[config.mk]
export PLATFORM = ihp-sg13g2
export DESIGN_NAME = sync_up_counter_flat
export DESIGN_NICKNAME = d
export VERILOG_FILES = /design/src/rtl/counter_pkg.sv /design/src/rtl/sync_up_counter_if.sv /design/src/rtl/sync_up_counter_jk_cell.sv /design/src/rtl/sync_up_counter.sv /design/src/flat_wrapper.sv
export SDC_FILE = /design/constraint.sdc
export NUM_CORES = 1
export LEC_CHECK = 0
export BUFFER_PORTS_ARGS = -buffer_cell sg13g2_buf_2
export CORE_AREA = 18 18 81 84
export CTS_BUF_LIST = sg13g2_buf_2 sg13g2_buf_4 sg13g2_buf_8
export CTS_CLUSTER_SIZE = 8
export DETAILED_ROUTE_END_ITERATION = 8
export DIE_AREA = 0 0 99 102
export HOLD_SLACK_MARGIN = 0.03
export PLACE_DENSITY = 0.3
export SLEW_MARGIN = 20
export SYNTH_ARGS = -nofsm -noshare
export SYNTH_HDL_FRONTEND = slang
export SYNTH_SLANG_ARGS = --single-unit
[constraint.sdc]
create_clock -name clk -period 0.8 [get_ports clk]
set_clock_uncertainty 0.15 [all_clocks]
set_input_delay 0.16 -clock clk [delete_from_list [all_inputs] [get_ports clk]]
set_output_delay 0.16 -clock clk [all_outputs]
set_load 0.02 [all_outputs]
[src/rtl/counter_pkg.sv]
// rtl/counter_pkg.sv - shared counter constants and helpers (up and down counters)
package counter_pkg;

    localparam int CNT_WIDTH_MAX       = 16;
    localparam int CNT_WIDTH_DEFAULT   = 4;
    localparam int CNT_MODULUS_DEFAULT = 16;

    // True when the modulus uses every code of the register, so wrap is a natural overflow.
    function automatic bit cnt_full_range(input int width, input int modulus);
        return modulus == (1 << width);
    endfunction

endpackage

[src/rtl/sync_up_counter_if.sv]
// rtl/sync_up_counter_if.sv - counter control/status bundle; load/d exist only with COUNT_LOAD_EN
interface sync_up_counter_if
    import counter_pkg::*;
#(
    parameter int WIDTH = CNT_WIDTH_DEFAULT
);

    logic             en;
`ifdef COUNT_LOAD_EN
    logic             load;
    logic [WIDTH-1:0] d;
`endif
    logic [WIDTH-1:0] q;
    logic [WIDTH-1:0] q_bar;
    logic             tc;

    modport master (
        output en,
`ifdef COUNT_LOAD_EN
        output load,
        output d,
`endif
        input  q,
        input  q_bar,
        input  tc
    );

    modport slave (
        input  en,
`ifdef COUNT_LOAD_EN
        input  load,
        input  d,
`endif
        output q,
        output q_bar,
        output tc
    );

endinterface

[src/rtl/sync_up_counter_jk_cell.sv]
// rtl/sync_up_counter_jk_cell.sv - synchronous JK flip-flop with synchronous active-high reset
module jk_cell (
    input  logic clk,
    input  logic reset,
    input  logic j,
    input  logic k,
    output logic q,
    output logic q_bar
);

    always_ff @(posedge clk) begin
        if (reset) begin
            q <= 1'b0;
        end else begin
            case ({j, k})
                2'b01:   q <= 1'b0;
                2'b10:   q <= 1'b1;
                2'b11:   q <= ~q;
                default: q <= q;
            endcase
        end
    end

    assign q_bar = ~q;

endmodule

[src/rtl/sync_up_counter.sv]
// rtl/sync_up_counter.sv - synchronous modulo-N up counter built from jk_cell bits
// Optional parallel load is compiled in with COUNT_LOAD_EN.
module sync_up_counter
    import counter_pkg::*;
#(
    parameter int WIDTH   = CNT_WIDTH_DEFAULT,
    parameter int MODULUS = CNT_MODULUS_DEFAULT
) (
    input  logic              clk,
    input  logic              reset,
    sync_up_counter_if.slave  cnt
);

    localparam bit               FULL  = cnt_full_range(WIDTH, MODULUS);
    localparam logic [WIDTH-1:0] TERM  = WIDTH'(MODULUS - 1);
    localparam logic [WIDTH:0]   MOD_W = (WIDTH + 1)'(MODULUS);

    logic [WIDTH-1:0] q;
    logic [WIDTH-1:0] q_bar;
    logic [WIDTH-1:0] chain;
    logic [WIDTH-1:0] j;
    logic [WIDTH-1:0] k;
    logic [WIDTH-1:0] load_val;
    logic             do_load;
    logic             at_term;

`ifdef COUNT_LOAD_EN
    assign do_load  = cnt.load;
    assign load_val = ({1'b0, cnt.d} < MOD_W) ? cnt.d : '0;
`else
    assign do_load  = 1'b0;
    assign load_val = '0;
`endif

    assign at_term = (q == TERM);

    // Toggle chain: bit i flips when enabled and every lower bit is 1.
    for (genvar gi = 0; gi < WIDTH; gi++) begin : g_chain
        if (gi == 0) begin : g_lsb
            assign chain[gi] = cnt.en;
        end else begin : g_upper
            assign chain[gi] = cnt.en & (&q[gi-1:0]);
        end
    end

    // Load and short-modulus clear drive J/K as explicit set/clear; otherwise toggle.
    always_comb begin
        j = '0;
        k = '0;
        for (int i = 0; i < WIDTH; i++) begin
            if (do_load) begin
                j[i] = load_val[i];
                k[i] = ~load_val[i];
            end else if (!FULL && cnt.en && at_term) begin
                j[i] = 1'b0;
                k[i] = 1'b1;
            end else begin
                j[i] = chain[i];
                k[i] = chain[i];
            end
        end
    end

    for (genvar gb = 0; gb < WIDTH; gb++) begin : g_bit
        jk_cell u_cell (
            .clk   (clk),
            .reset (reset),
            .j     (j[gb]),
            .k     (k[gb]),
            .q     (q[gb]),
            .q_bar (q_bar[gb])
        );
    end

    assign cnt.q     = q;
    assign cnt.q_bar = q_bar;
    assign cnt.tc    = cnt.en & at_term;

endmodule

[src/flat_wrapper.sv]
// flat-port wrapper written by rule: the top's interface ports become plain ports
module sync_up_counter_flat import counter_pkg::*;
#(
    parameter int WIDTH   = CNT_WIDTH_DEFAULT,
    parameter int MODULUS = CNT_MODULUS_DEFAULT
)
  (clk, reset, cnt_en, cnt_q, cnt_q_bar, cnt_tc);
  sync_up_counter_if #(.WIDTH(WIDTH)) cnt_i ();
  input  logic clk;
  input  logic reset;
  input wire logic [$bits(cnt_i.en)-1:0] cnt_en;
  output wire logic [$bits(cnt_i.q)-1:0] cnt_q;
  output wire logic [$bits(cnt_i.q_bar)-1:0] cnt_q_bar;
  output wire logic [$bits(cnt_i.tc)-1:0] cnt_tc;
  assign cnt_i.en = cnt_en;
  assign cnt_q = cnt_i.q;
  assign cnt_q_bar = cnt_i.q_bar;
  assign cnt_tc = cnt_i.tc;
  sync_up_counter #(.WIDTH(WIDTH), .MODULUS(MODULUS)) u_core (.clk(clk), .reset(reset), .cnt(cnt_i));
endmodule
==> impl_metrics.py <==
metrics = {
    "status": {
        "status": "finished, violations left",
        "violations": "negative setup slack",
    },
    "setup_path": {
        "cp.arrival_ns": 0.67,
        "cp.required_ns": 0.49,
        "path_buf_inv": 1,
        "max_stage_delay_ns": 0.18,
        "critPathLaunchType": "flop",
        "end_kind": "primary output",
        "crit_fanout": 2,
        "cp_slowest_cell": "dfrbpq_1",
        "crit_type": "flop to primary output",
        "cp_cell_sequence": "and4_1, and2_2, buf_8",
        "worstRegToRegCells": 4,
        "cp_top_family": "simple AND/OR/NAND/NOR gates",
        "cp_num_cells": 3,
        "r2r_slack_ns": 0,
    },
    "final_layout": {
        "n_antenna_cell": 0,
        "largestRegisters": "u_core.g_bit.u_cell.q: 4 flops",
        "stdcell_area_um2": 660,
        "drive_above_1_share_pct": 51.1,
        "top_register": "u_core.g_bit.u_cell.q",
        "nets": 49,
        "largest_reg_flops": 4,
        "syn_to_final_growth_pct": 61.1,
        "fillers": 304,
    },
    "global_route": {
        "grt_first_pass_wirelength_um": 1400,
        "grt_antenna_before_repair": 0,
        "grt_max_degree": 6,
        "grt_pass1_vias": 201,
        "use_metal2_pct": 2.96,
        "metal3_usage_pct": 3.01,
        "grt_overflow": 0,
        "track_usage_pct": 1.50,
        "metal4_usage_pct": 0,
        "grt_busiest_layer": "Metal3",
    },
    "timing": {
        "post-route-min-period_ns": 0.975,
        "fmax_mhz": 1030,
        "rsz0062_at_grt": "yes",
        "hold_viol": 0,
        "setup_slack_ns": -0.175,
        "drv_fanout": 0,
        "setup_viol": 8,
        "post-route-period-util_pct": 122,
        "tns_ns": -0.461,
        "drv_slew": 0,
        "maxSlewHeadroom_pct": 96.9,
        "worstMarginPinSlew_ns": 0.0786,
    },
    "hold_path": {
        "min_path_cells": 2,
        "worst_hold_path_type": "input port to flop",
    },
    "flow_run": {
        "drv_cap": 0,
    },
    "route": {
        "via_per_inst": 3.91,
        "num_vias": 176,
        "drc": 0,
        "first_iter_violations": 2,
        "drtPass1Iterations": 2,
        "wl_per_cell_um": 20.3,
        "detail-route-antenna-nets": 0,
        "wl_um": 915,
    },
    "place": {
        "place_area_um2": 508,
        "portBuffers": 11,
        "place.gp.congestion": 0.460,
        "place_ws_ns": -0.117,
        "hpwl_um": 780,
    },
    "clocking": {
        "cts_sinks": 4,
        "root_buffer": "buf_2",
        "cts-htree-levels": 1,
        "cts_buffer_depth": 2,
        "worstSkewPairLatency_ns": 0.14,
        "cts_tree": "done",
        "cts_made_buffers": 3,
        "cts.reportedPaths.clkPinSlew_ns": 0.04,
    },
    "synthesis": {
        "yosysSeqAreaShare_pct": 47.8,
        "syn_area_um2": 410,
        "synth.distinct_cells": 10,
        "yosysWarningCount": 1,
        "ys_ff_latch": 4,
        "postSynthAreaPerCell_um2": 14.1,
        "netlist_instances": 29,
    },
    "die": {
        "dieArea_um2": 10100,
        "initial_utilization_pct": 10.2,
        "top_level_ports": 12,
        "n_tap_cell": 0,
        "die_w_um": 99,
        "die_y_um": 102,
        "fp-row-count": 17,
        "core_um2": 4010,
    },
    "power_and_ir_drop": {
        "power_uw": 516,
        "power_density_nw_per_um2": 781,
        "p_leak_nw": 212,
        "vdd_drop_max_v": 0.00240,
    },
}
layer usage:
metal	vias up	routed length, µm
Metal5	-	0
Metal4	0	0
Metal3	0	435
Metal2	67	480
Metal1	109	-
cells by family (layout without fill, tap and decap cells):
family / Yosys count / after routing / synth area share (%)
XOR/XNOR: 4 / 4 / 14.2
flip-flops: 4 / 4 / 47.8
AND/OR/NAND/NOR: 8 / 8 / 16.8
other: 1 / 4 / 1.77
buffers and inverters: 12 / 25 / 19.5
repair_timing:
action                                  in CTS  in global routing
endpoints found under the setup margin      10                 11
gates resized for setup                      7                  6
pin swaps                                    2                  0
setup buffers                                1                  1
endpoints found under the hold margin        4                  4
power breakdown:
group	total (mW)	internal [mW]	switching [mW]
sequential	0.288	0.285	0.00273
clock	0.156	0.0971	0.0583
combinational	0.0726	0.0360	0.0366
total	0.516	0.418	0.0976
Yosys cell counts (all sizes together):
library cell	number	area, µm²
buf	8	58.1
dfrbpq	4	196
inv	4	21.8
nor2	4	29.0
xnor2	4	58.1
and2	1	9.07
and4	1	14.5
nand2	1	7.26
nand3	1	9.07
tiehi	1	7.26
worst paths after layout:
kind | from | endpoint
hold reg to reg | u_core.g_bit[3].u_cell.q | u_core.g_bit[3].u_cell.q
hold / removal | reset | u_core.g_bit[3].u_cell.q
setup reg to reg | u_core.g_bit[0].u_cell.q | u_core.g_bit[2].u_cell.q
setup / recovery | u_core.g_bit[1].u_cell.q | cnt_tc
through the flow:
stage          cells  utilization [%]  hold slack [ns]
6_report          45             16.5           0.0176
5_1_grt           45             16.5           0.0197
4_1_cts           44             15.1           0.0128
3_5_place_dp      39             12.7            0.166
3_3_place_gp      39             12.7            0.165
2_1_floorplan     32                -           0.0658
layout make-up:
cell class / count / area (µm²) / share of cell area (%)
clock buffer: 4 / 36.3 / 5.49
timing repair buffer: 17 / 240 / 36.3
sequential: 4 / 201 / 30.5
tie: 4 / 29.0 / 4.40
inverter: 4 / 25.4 / 3.85
multi-input combinational: 12 / 129 / 19.5
placed cells by master, fill, tap and decap left out:
master | netlist | final
buf_1 | 8 | 4
nand3_1 | 1 | 1
xnor2_1 | 4 | 4
nor2_1 | 4 | 4
dfrbpq_2 | 0 | 3
buf_8 | 0 | 6
buf_2 | 0 | 10
dfrbpq_1 | 4 | 1
inv_1 | 4 | 2
inv_2 | 0 | 2
buf_4 | 0 | 1
and2_2 | 0 | 1
tiehi | 1 | 4
nand2_1 | 1 | 1
and4_1 | 1 | 1
Note: power is estimated with default switching activity, not from simulation.
